==> config.mk <==
export PLATFORM = ihp-sg13g2
export DESIGN_NAME = ball_engine
export DESIGN_NICKNAME = d
export VERILOG_FILES = /design/src/rtl/ball_engine_pkg.sv /design/src/rtl/ball_engine_paddle_hit_check.sv /design/src/rtl/ball_engine.sv
export SDC_FILE = /design/constraint.sdc
export NUM_CORES = 1
export LEC_CHECK = 0
export BUFFER_PORTS_ARGS = -buffer_cell sg13g2_buf_4
export CAP_MARGIN = 20
export CORE_AREA = 22 22 279 218
export CTS_CLUSTER_DIAMETER = 80
export DETAILED_ROUTE_END_ITERATION = 8
export DIE_AREA = 0 0 301 240
export PLACE_DENSITY_LB_ADDON = 0.1
export SLEW_MARGIN = 20
export SYNTH_ARGS = -nofsm -noshare
export SYNTH_HDL_FRONTEND = slang
export SYNTH_SLANG_ARGS = --single-unit
==> constraint.sdc <==
create_clock -name clk_i -period 3.2 [get_ports clk_i]
set_input_delay 0.16 -clock clk_i [delete_from_list [all_inputs] [get_ports clk_i]]
set_output_delay 0.16 -clock clk_i [all_outputs]
set_load 0.02 [all_outputs]
==> src/rtl/ball_engine_pkg.sv <==
// ============================================================================
// Module   : ball_engine_pkg
// Brief    : Pong geometry constants and ball engine state encoding.
// Revision : 1.0
// ============================================================================
`default_nettype none

package ball_engine_pkg;

    localparam int SCREEN_H_RES  = 640;
    localparam int SCREEN_V_RES  = 480;
    localparam int X_POS_W       = 10;
    localparam int Y_POS_W       = 9;
    localparam int PADDLE_WIDTH  = 10;
    localparam int PADDLE_HEIGHT = 60;
    localparam int BALL_SIDE     = 10;

    // Signed width wide enough for any sprite edge sum without overflow.
    localparam int CMP_W = X_POS_W + 2;

    typedef enum logic [2:0] {
        SERVE  = 3'd0,
        WAIT   = 3'd1,
        MOVE   = 3'd2,
        BOUNCE = 3'd3,
        COMMIT = 3'd4
    } ball_state_t;

endpackage

`default_nettype wire

==> src/rtl/ball_engine_paddle_hit_check.sv <==
// ============================================================================
// Module   : paddle_hit_check
// Brief    : Combinational ball/paddle collision test for one paddle side.
// Revision : 1.0
// ============================================================================
`default_nettype none

module paddle_hit_check
    import ball_engine_pkg::*;
#(
    parameter bit PADDLE_ON_LEFT = 1'b1
) (
    input  logic signed [CMP_W-1:0] i_ball_x,
    input  logic signed [CMP_W-1:0] i_ball_y,
    input  logic signed [CMP_W-1:0] i_paddle_x,
    input  logic signed [CMP_W-1:0] i_paddle_y,
    input  logic                    i_ball_left,
    output logic                    o_hit
);

    localparam logic signed [CMP_W-1:0] c_ball_side = CMP_W'(BALL_SIDE);
    localparam logic signed [CMP_W-1:0] c_pad_w     = CMP_W'(PADDLE_WIDTH);
    localparam logic signed [CMP_W-1:0] c_pad_h     = CMP_W'(PADDLE_HEIGHT);

    logic w_overlap;
    logic w_x_hit;

    assign w_overlap = ((i_ball_y + c_ball_side) > i_paddle_y) &&
                       (i_ball_y < (i_paddle_y + c_pad_h));

    // Only a ball travelling towards the paddle can hit it.
    generate
        if (PADDLE_ON_LEFT) begin : g_left
            assign w_x_hit = i_ball_left &&
                             (i_ball_x < (i_paddle_x + c_pad_w)) &&
                             ((i_ball_x + c_ball_side) > i_paddle_x);
        end else begin : g_right
            assign w_x_hit = !i_ball_left &&
                             ((i_ball_x + c_ball_side) > i_paddle_x) &&
                             (i_ball_x < (i_paddle_x + c_pad_w));
        end
    endgenerate

    assign o_hit = w_overlap && w_x_hit;

endmodule

`default_nettype wire

==> src/rtl/ball_engine.sv <==
// ============================================================================
// Module   : ball_engine
// Brief    : Per-frame ball motion, collision resolution, serve and scoring.
// Revision : 1.0
// ============================================================================
`default_nettype none

module ball_engine
    import ball_engine_pkg::*;
#(
    parameter int SPEED_X            = 2,
    parameter int SPEED_Y            = 2,
    parameter int SERVE_DELAY_FRAMES = 60,
    parameter int SCORE_W            = 4
) (
    input  logic               clk_i,
    input  logic               rst_ni,
    input  logic               new_frame_i,
    input  logic [X_POS_W-1:0] player_paddle_x_i,
    input  logic [Y_POS_W-1:0] player_paddle_y_i,
    input  logic [X_POS_W-1:0] pc_paddle_x_i,
    input  logic [Y_POS_W-1:0] pc_paddle_y_i,
    output logic [X_POS_W-1:0] ball_x_o,
    output logic [Y_POS_W-1:0] ball_y_o,
    output logic               ball_left_o,
    output logic               ball_up_o,
    output logic [SCORE_W-1:0] player_score_o,
    output logic [SCORE_W-1:0] pc_score_o,
    output logic               point_o,
    output logic               busy_o
);

    localparam int CNT_W = (SERVE_DELAY_FRAMES > 1) ? $clog2(SERVE_DELAY_FRAMES) : 1;

    localparam logic [CNT_W-1:0]       c_cnt_last = CNT_W'(SERVE_DELAY_FRAMES - 1);
    localparam logic [X_POS_W-1:0]     c_cx       = X_POS_W'((SCREEN_H_RES - BALL_SIDE) / 2);
    localparam logic [Y_POS_W-1:0]     c_cy       = Y_POS_W'((SCREEN_V_RES - BALL_SIDE) / 2);
    localparam logic signed [X_POS_W:0] c_speed_x = (X_POS_W + 1)'(SPEED_X);
    localparam logic signed [Y_POS_W:0] c_speed_y = (Y_POS_W + 1)'(SPEED_Y);
    localparam logic signed [X_POS_W:0] c_x_max   = (X_POS_W + 1)'(SCREEN_H_RES - BALL_SIDE);
    localparam logic signed [Y_POS_W:0] c_y_max   = (Y_POS_W + 1)'(SCREEN_V_RES - BALL_SIDE);
    localparam logic [Y_POS_W-1:0]     c_y_max_u  = Y_POS_W'(SCREEN_V_RES - BALL_SIDE);
    localparam logic [X_POS_W-1:0]     c_pad_w    = X_POS_W'(PADDLE_WIDTH);
    localparam logic [X_POS_W-1:0]     c_ball_w   = X_POS_W'(BALL_SIDE);

    ball_state_t r_state;
    ball_state_t w_state_next;

    logic [CNT_W-1:0]          r_serve_cnt;
    logic [X_POS_W-1:0]        r_x;
    logic [Y_POS_W-1:0]        r_y;
    logic                      r_left;
    logic                      r_up;
    logic signed [X_POS_W:0]   r_nx;
    logic signed [Y_POS_W:0]   r_ny;
    logic [SCORE_W-1:0]        r_player_score;
    logic [SCORE_W-1:0]        r_pc_score;
    logic                      r_point;
    logic                      r_busy;

    logic [Y_POS_W-1:0]        w_ny_res;
    logic                      w_up_next;
    logic signed [CMP_W-1:0]   w_nx_cmp;
    logic signed [CMP_W-1:0]   w_ny_cmp;
    logic                      w_hit_player;
    logic                      w_hit_pc;
    logic [X_POS_W-1:0]        w_nx_res;
    logic                      w_left_next;
    logic                      w_pt_player;
    logic                      w_pt_pc;

    always_ff @(posedge clk_i) begin
        if (!rst_ni) begin
            r_state <= SERVE;
        end else begin
            r_state <= w_state_next;
        end
    end

    always_comb begin
        w_state_next = r_state;
        case (r_state)
            SERVE:   if (new_frame_i && (r_serve_cnt == c_cnt_last)) w_state_next = WAIT;
            WAIT:    if (new_frame_i) w_state_next = MOVE;
            MOVE:    w_state_next = BOUNCE;
            BOUNCE:  w_state_next = COMMIT;
            COMMIT:  w_state_next = r_point ? SERVE : WAIT;
            default: w_state_next = SERVE;
        endcase
    end

    // Wall clamp first; paddle overlap is judged on the clamped row.
    always_comb begin
        w_ny_res  = r_ny[Y_POS_W-1:0];
        w_up_next = r_up;
        if (r_ny[Y_POS_W]) begin
            w_ny_res  = '0;
            w_up_next = 1'b0;
        end else if (r_ny > c_y_max) begin
            w_ny_res  = c_y_max_u;
            w_up_next = 1'b1;
        end
    end

    assign w_nx_cmp = {{(CMP_W - X_POS_W - 1){r_nx[X_POS_W]}}, r_nx};
    assign w_ny_cmp = $signed(CMP_W'(w_ny_res));

    paddle_hit_check #(
        .PADDLE_ON_LEFT (1'b1)
    ) u_player_hit (
        .i_ball_x    (w_nx_cmp),
        .i_ball_y    (w_ny_cmp),
        .i_paddle_x  ($signed(CMP_W'(player_paddle_x_i))),
        .i_paddle_y  ($signed(CMP_W'(player_paddle_y_i))),
        .i_ball_left (r_left),
        .o_hit       (w_hit_player)
    );

    paddle_hit_check #(
        .PADDLE_ON_LEFT (1'b0)
    ) u_pc_hit (
        .i_ball_x    (w_nx_cmp),
        .i_ball_y    (w_ny_cmp),
        .i_paddle_x  ($signed(CMP_W'(pc_paddle_x_i))),
        .i_paddle_y  ($signed(CMP_W'(pc_paddle_y_i))),
        .i_ball_left (r_left),
        .o_hit       (w_hit_pc)
    );

    // Paddle hits take priority; a miss is only scored when neither paddle hit.
    always_comb begin
        w_nx_res    = r_nx[X_POS_W-1:0];
        w_left_next = r_left;
        w_pt_player = 1'b0;
        w_pt_pc     = 1'b0;
        if (w_hit_player) begin
            w_nx_res    = player_paddle_x_i + c_pad_w;
            w_left_next = 1'b0;
        end else if (w_hit_pc) begin
            w_nx_res    = pc_paddle_x_i - c_ball_w;
            w_left_next = 1'b1;
        end else if (r_left && r_nx[X_POS_W]) begin
            w_pt_pc = 1'b1;
        end else if (!r_left && (r_nx > c_x_max)) begin
            w_pt_player = 1'b1;
        end
    end

    always_ff @(posedge clk_i) begin
        if (!rst_ni) begin
            r_serve_cnt    <= '0;
            r_x            <= c_cx;
            r_y            <= c_cy;
            r_left         <= 1'b0;
            r_up           <= 1'b0;
            r_nx           <= '0;
            r_ny           <= '0;
            r_player_score <= '0;
            r_pc_score     <= '0;
            r_point        <= 1'b0;
            r_busy         <= 1'b0;
        end else begin
            case (r_state)
                SERVE: begin
                    if (new_frame_i) begin
                        r_serve_cnt <= (r_serve_cnt == c_cnt_last) ? '0 : r_serve_cnt + 1'b1;
                    end
                end
                WAIT: begin
                    if (new_frame_i) r_busy <= 1'b1;
                end
                MOVE: begin
                    r_nx <= r_left ? ($signed({1'b0, r_x}) - c_speed_x)
                                   : ($signed({1'b0, r_x}) + c_speed_x);
                    r_ny <= r_up   ? ($signed({1'b0, r_y}) - c_speed_y)
                                   : ($signed({1'b0, r_y}) + c_speed_y);
                end
                BOUNCE: begin
                    r_busy <= 1'b0;
                    if (w_pt_player || w_pt_pc) begin
                        r_x     <= c_cx;
                        r_y     <= c_cy;
                        r_left  <= w_pt_pc;
                        r_point <= 1'b1;
                        if (w_pt_player && (r_player_score != '1)) begin
                            r_player_score <= r_player_score + 1'b1;
                        end
                        if (w_pt_pc && (r_pc_score != '1)) begin
                            r_pc_score <= r_pc_score + 1'b1;
                        end
                    end else begin
                        r_x    <= w_nx_res;
                        r_y    <= w_ny_res;
                        r_left <= w_left_next;
                        r_up   <= w_up_next;
                    end
                end
                COMMIT: begin
                    r_point <= 1'b0;
                end
                default: begin
                    r_point <= 1'b0;
                end
            endcase
        end
    end

    assign ball_x_o       = r_x;
    assign ball_y_o       = r_y;
    assign ball_left_o    = r_left;
    assign ball_up_o      = r_up;
    assign player_score_o = r_player_score;
    assign pc_score_o     = r_pc_score;
    assign point_o        = r_point;
    assign busy_o         = r_busy;

endmodule

`default_nettype wire

==> results_dict.tcl, run 1 <==
set metrics [dict create \
    outcome "complete, but fails checks" \
    violations "fanout limit" \
    slowest_delay_ns 0.32 \
    synth.area.top_cells "dfrbpq_1 (24%), a21oi_1 (7.5%), o21ai_1 (7.0%), nor2_1 (6.7%), nand2_1 (4.8%)" \
    crit_buf_inv 3 \
    io_pins 72 \
    synth_top_cell_area_share_pct 24.3 \
    end_kind "flip-flop" \
    synth-simple-area-share_pct 32.4 \
    clockBufferDepth 2 \
    tns_ns 0 \
    finalCritPeriodShare_pct 88.5 \
    initial_core_util_pct 24.8 \
    yosys.area_share.xor_xnor_pct 5.55 \
    globalRoute.totalOverflow 0 \
    clock_latency_ns 0.30 \
    cp_cell_sequence "buf_1 > a21o_1 > and4_1 > buf_1 > mux2_1 > nand2_1 > a221oi_1 > nor2_1 > or4_1 > nor3_2 > buf_1 > mux2_1 > mux2_1 > a22oi_1" \
    ant_nets 0 \
    grt_setup_unrepaired "no" \
    fmax_ghz 0.353 \
    synthMuxAreaShare_pct 4.28 \
    grt_max_degree 17 \
    drv_fanout 1 \
    pwr-share-seq_pct 45.0 \
    swShare_pct 18.3 \
    synth_comb_area_leader "simple AND/OR/NAND/NOR gates" \
    cp_data_required_time_ns 3.36 \
    max_slew_margin_pct 81.9 \
    vias 7249 \
    fp.dieW_um 301 \
    synth_compound_area_share_pct 23.3 \
    ctsResizeCount 0 \
    grt_pass1_vias 7720 \
    crit_type "flip-flop to flip-flop" \
    ys_seq_area_share_pct 24.3 \
    num_rows 51 \
    period_needed_ns 2.83 \
    nets 1195 \
    cts_setup_buffers 0 \
    post_drt_wl_per_cell_um 29.6 \
    ir_drop_uv 6910 \
    critical-path-top-delay-family "simple AND/OR/NAND/NOR gates" \
    drv_slew 0 \
    layout-drive-gt1-share_pct 8.66 \
    dp_hpwl_um 28700 \
    clkSinkCount 61 \
    root_buffer "buf_8" \
    design.die.area_mm2 0.0722 \
    ys_ff_latch 61 \
    worstMarginPinSlew_ns 0.454 \
    antenna_found_initial 0 \
    tapCellCount 0 \
    p_per_area_mw_per_mm2 159 \
    pwr-share-comb_pct 8.5 \
    synthCells 1029 \
    core_area_mm2 0.0495 \
    track_usage_pct 6.25 \
    critPathMaxFanout 8 \
    drt_iter0_drc 298 \
    yosys.area.top_type "dfrbpq_1" \
    place.gp.congestion 0.489 \
    maxCapViolCount 0 \
    yosysWarnings 1 \
    hold_class "input pin to flip-flop" \
    cts_tree "done" \
    drc 0 \
    p_sw_mw 0.413 \
    finalWirelength_um 34200 \
    grt_pass1_wl_um 52100 \
    hold_viol_final 0 \
    finish.utilization_pct 28.7 \
    worstPathArrival_ns 2.99 \
    dp_cells 1135 \
    finalPower_mw 2.26 \
    critPathSlowestCell "buf_1" \
    dieHeight_um 240 \
    port_buffers 71 \
    fin_cells 1155 \
    p_leak_nw 2250 \
    intPower_mw 1.84 \
    clk_pin_slew_ns 0.03 \
    finalSetupViolCount 0 \
    cts_hold_buf 0 \
    via_per_inst 6.28 \
    first_pass_iters 4 \
    post_synth.cell_area_avg_um2 11.9 \
    diodes 0 \
    cp-start-kind "flip-flop" \
    syn-cell-area_mm2 0.0123 \
    numCtsBuffers 17 \
    yosys.cell_types.count 35 \
    clkPwrFrac_pct 46.5 \
    finClkSkew_ns 0.00547 \
    cts.htree.levels 4 \
    holdWs_ns 0.0346 \
    fillers 3481 \
    area_growth_pct 15.5 \
]
cell usage in the layout, fill, tap and decap left out, types with 16 or more instances in the layout:
cell      netlist  routed
nor2_1        114     114
a21oi_1       101     101
o21ai_1        95      95
nand2_1        82      82
buf_1          76      82
buf_4           8      71
dfrbpq_1       61      61
tiehi           1      61
inv_1          55      58
nand2b_1       37      37
nand3_1        36      36
xnor2_1        34      34
a22oi_1        32      32
and2_1         29      29
mux2_1         29      29
a21o_1         26      26
nor3_1         24      24
a221oi_1       24      24
nor2b_1        23      23
nor4_1         22      22
nand4_1        18      18
buf_16          0      16
layout make-up:
| cell class | instances | area [um2] | area share [%] |
|---|---|---|---|
| Tie cell | 61 | 443 | 3.12 |
| Timing Repair Buffer | 155 | 1640 | 11.6 |
| Clock inverter | 3 | 16.3 | 0.115 |
| Sequential cell | 61 | 2990 | 21.1 |
| Clock buffer | 17 | 749 | 5.28 |
| Inverter | 55 | 299 | 2.11 |
| Multi-Input combinational cell | 803 | 8050 | 56.7 |
synth_stat cells:
master / count
a21o_1: 26
a22oi_1: 32
or2_1: 14
nand2_1: 82
nor2_1: 114
nand2_2: 1
buf_8: 3
and4_1: 12
dfrbpq_1: 61
nand2b_1: 37
nand3b_1: 6
nor3_2: 1
a21oi_1: 101
and3_1: 8
or4_1: 7
buf_4: 8
nor3_1: 24
nor2b_1: 23
and2_1: 29
nand4_1: 18
a221oi_1: 24
inv_1: 55
o21ai_1: 95
tiehi: 1
nor4_2: 3
or3_1: 7
buf_1: 76
xnor2_1: 34
a21oi_2: 4
mux2_1: 29
xor2_1: 13
nor2_2: 1
nor4_1: 22
buf_2: 22
nand3_1: 36
worst paths after layout:
path                                      from              to  slack (ns)  cells past startpoint
worst max-delay path                   r_ny[2]     ball_x_o[5]        0.37                     14
worst min-delay path                    rst_ni   pc_score_o[3]        0.03                      2
worst max register to register         r_ny[2]     ball_x_o[5]        0.37                     14
worst min register to register  r_serve_cnt[5]  r_serve_cnt[5]        0.30                      2
metrics by stage:
stage	instance area, um2	worst slack, ns
4_1_cts	14200	0.291
3_3_place_gp	13400	0.317
2_1_floorplan	12700	0.940
3_5_place_dp	13400	0.306
5_1_grt	14200	0.0641
6_report	14200	0.369
power by group through the flow:
stage	Sequential [mW]	Clock, mW	Combinational, mW
detailed placement	1.02	0	0.191
global route	1.01	1.10	0.216
finish	1.02	1.05	0.193
floorplan	1.02	0	0.126
global placement	1.02	0	0.195
CTS	1.01	1.07	0.192
flip-flops by register name, indices dropped and copies added, names as in the netlist:
| register | flops |
|---|---|
| ball_left_o | 1 |
| ball_up_o | 1 |
| ball_x_o | 10 |
| ball_y_o | 9 |
| busy_o | 1 |
| pc_score_o | 4 |
| player_score_o | 4 |
| point_o | 1 |
| r_nx | 11 |
| r_ny | 10 |
| r_serve_cnt | 6 |
| r_state | 3 |
worst register-to-register path, stage delays in order, from the launching register on:
cell and delay, ns:
dfrbpq_1 0.20, buf_1 0.18, a21o_1 0.23, and4_1 0.25, buf_1 0.19, mux2_1 0.14
nand2_1 0.05, a221oi_1 0.14, nor2_1 0.08, or4_1 0.20, nor3_2 0.23, buf_1 0.32
mux2_1 0.28, mux2_1 0.14, a22oi_1 0.08
cell families after synthesis:
kind of cell	Yosys count
flip-flops	61
buffers and inverters	164
multiplexers	29
XOR/XNOR	47
other	1
AO/OA/AOI/OAI	282
AND/OR/NAND/NOR	445
metal layers:
| metal | wire (um) | GRT usage, % |
|---|---|---|
| Metal4 | 282 | 0 |
| Metal2 | 15200 | 12.3 |
| Metal3 | 18700 | 12.6 |
| Metal5 | 5 | 0 |
(Power assumes the default switching activity.)
==> run 2: changes to the inputs <==
--- a/config.mk
+++ b/config.mk
@@ -7,10 +7,10 @@
 export LEC_CHECK = 0
 export BUFFER_PORTS_ARGS = -buffer_cell sg13g2_buf_4
 export CAP_MARGIN = 20
-export CORE_AREA = 22 22 279 218
+export CORE_AREA = 22 22 186 148
 export CTS_CLUSTER_DIAMETER = 80
 export DETAILED_ROUTE_END_ITERATION = 8
-export DIE_AREA = 0 0 301 240
+export DIE_AREA = 0 0 208 170
 export PLACE_DENSITY_LB_ADDON = 0.1
 export SLEW_MARGIN = 20
 export SYNTH_ARGS = -nofsm -noshare
==> run 2 against run 1 <==
  * The run still ends with fanout limit unresolved
  * First-iteration DRC count grew 30%
  * Die area down 51%
  * Power decreased by 1.3%
  * Sequential power is essentially flat
  * Critical path type unchanged
==> results_dict.tcl, run 2 (synthesis gave the netlist of run 1 again) <==
set metrics [dict create \
    outcome "complete, but fails checks" \
    violations "fanout limit" \
    core_area_mm2 0.0204 \
    finalCritPeriodShare_pct 89.1 \
    dr_wl_metal3_um 13900 \
    rr_worst_depth 13 \
    clockBufferDepth 2 \
    endpoint "ball_x_o[2]" \
    critPathMaxFanout 8 \
    drv_fanout 1 \
    via_per_inst 6.31 \
    fp.dieW_um 208 \
    cp_data_required_time_ns 3.36 \
    maxCapViolCount 0 \
    tns_ns 0 \
    num_rows 33 \
    globalRoute.totalOverflow 0 \
    finClkSkew_ns 0.00586 \
    max_slew_margin_pct 80.9 \
    grt_pass1_wl_um 44600 \
    p_leak_nw 462 \
    end_kind "flip-flop" \
    period_needed_ns 2.85 \
    dp_hpwl_um 22200 \
    vias 7249 \
    grt_max_degree 17 \
    drv_slew 0 \
    finalSetupViolCount 0 \
    diodes 0 \
    worstPathArrival_ns 3.01 \
    hold_class "input pin to flip-flop" \
    design.die.area_mm2 0.0354 \
    cts.htree.levels 4 \
    fillers 1097 \
    dp_cells 1129 \
    initial_core_util_pct 60.2 \
    clk_pin_slew_ns 0.03 \
    drt-metal2-wl_um 12700 \
    antenna_found_initial 0 \
    layout_commonest_cell "nor2_1" \
    tapCellCount 0 \
    cts_tree "done" \
    ir_drop_uv 3530 \
    root_buffer "buf_8" \
    dieHeight_um 170 \
    place.gp.congestion 0.509 \
    area_growth_pct 15.1 \
    grt_setup_unrepaired "no" \
    clkSinkCount 61 \
    fin_cells 1149 \
    finalWirelength_um 27500 \
    worstMarginPinSlew_ns 0.478 \
    largest_reg_flops 11 \
    crit_type "flip-flop to flip-flop" \
    largest-register "r_nx" \
    r2r_start "r_nx[4]" \
    ant_nets 0 \
    r2r_slack_ns 0.35 \
    grt_pass1_vias 7237 \
    drc 0 \
    track_usage_pct 10.6 \
    cp-start-kind "flip-flop" \
    p_per_area_mw_per_mm2 157 \
    clock_latency_ns 0.29 \
    hold_viol_final 0 \
    port_buffers 71 \
    drt_iter0_drc 386 \
    layout-drive-gt1-share_pct 8.53 \
    numCtsBuffers 17 \
    post_drt_wl_per_cell_um 23.9 \
    first_pass_iters 5 \
    io_pins 72 \
    cts_hold_buf 0 \
    startpoint "r_nx[4]" \
    cts_setup_buffers 0 \
    fmax_ghz 0.351 \
    ctsResizeCount 0 \
    wl_metal4_um 780 \
    final_cell_mix "nor2_1 (114), a21oi_1 (101), o21ai_1 (95), nand2_1 (82), buf_1 (78)" \
    regToRegEndpoint "ball_x_o[2]" \
    nets 1189 \
]
run 2: cell count changes in the layout (fill, tap and decap cells not counted), sizes merged:
cell  change
buf       -6
run 2: worst min path at each step:
stage | from | to | slack [ns] | cells past startpoint
after CTS | rst_ni | pc_score_o[2] | 0.03 | 3
after global placement | r_serve_cnt[5] | r_serve_cnt[5] | 0.28 | 2
final | rst_ni | pc_score_o[2] | 0.04 | 3
after floorplan | r_serve_cnt[5] | r_serve_cnt[5] | 0.27 | 2
after detailed placement | r_serve_cnt[5] | r_serve_cnt[5] | 0.29 | 2
after global routing | rst_ni | pc_score_o[2] | 0.04 | 3
run 2: layout make-up:
cell class	instances	area (um2)	area share [%]
clock buffers	17	749	5.30
inverters	55	299	2.12
tie cells	61	443	3.13
multi-input cells	803	8050	56.9
flip-flops and latches	61	2990	21.1
repair buffers	149	1600	11.3
clock inverters	3	16.3	0.115
run 2: worst max-delay path, cell delays in order (launching register included):
cell	delay, ns
dfrbpq_1	0.26
buf_1	0.20
and2_1	0.14
nand3_1	0.30
a21oi_1	0.15
o21ai_1	0.09
a21oi_1	0.11
a221oi_1	0.12
or4_1	0.23
nor3_2	0.36
buf_1	0.30
mux2_1	0.22
mux2_1	0.13
o21ai_1	0.09
run 2: where the power goes:
part | total [mW] | switching, mW | internal [mW]
Combinational | 0.185 | 0.108 | 0.0762
Clock | 1.03 | 0.277 | 0.749
Sequential | 1.02 | 0.00128 | 1.01
Total | 2.23 | 0.386 | 1.84
run 2: metrics by stage:
stage / worst slack (ns) / power [mW] / instance area (um2) / utilization (%) / hold WS, ns
after detailed placement: 0.424 / 1.20 / 13400 / 65.5 / 0.285
final: 0.348 / 2.23 / 14100 / 69.3 / 0.0418
after floorplan: 0.940 / 1.15 / 12700 / - / 0.267
after CTS: 0.364 / 2.23 / 14100 / 69.3 / 0.0343
after global routing: 0.165 / 2.29 / 14100 / 69.3 / 0.0387
after global placement: 0.375 / 1.20 / 13400 / 65.5 / 0.284
run 2: routing by layer:
| metal | track usage [%] | share of wire [%] | vias up |
|---|---|---|---|
| Metal3 | 19.1 | 51 | 162 |
| Metal1 | - | - | 3792 |
| Metal4 | 0.0380 | 2.8 | 2 |
| Metal5 | 0 | 0.022 | - |
| Metal2 | 23.6 | 46 | 3293 |
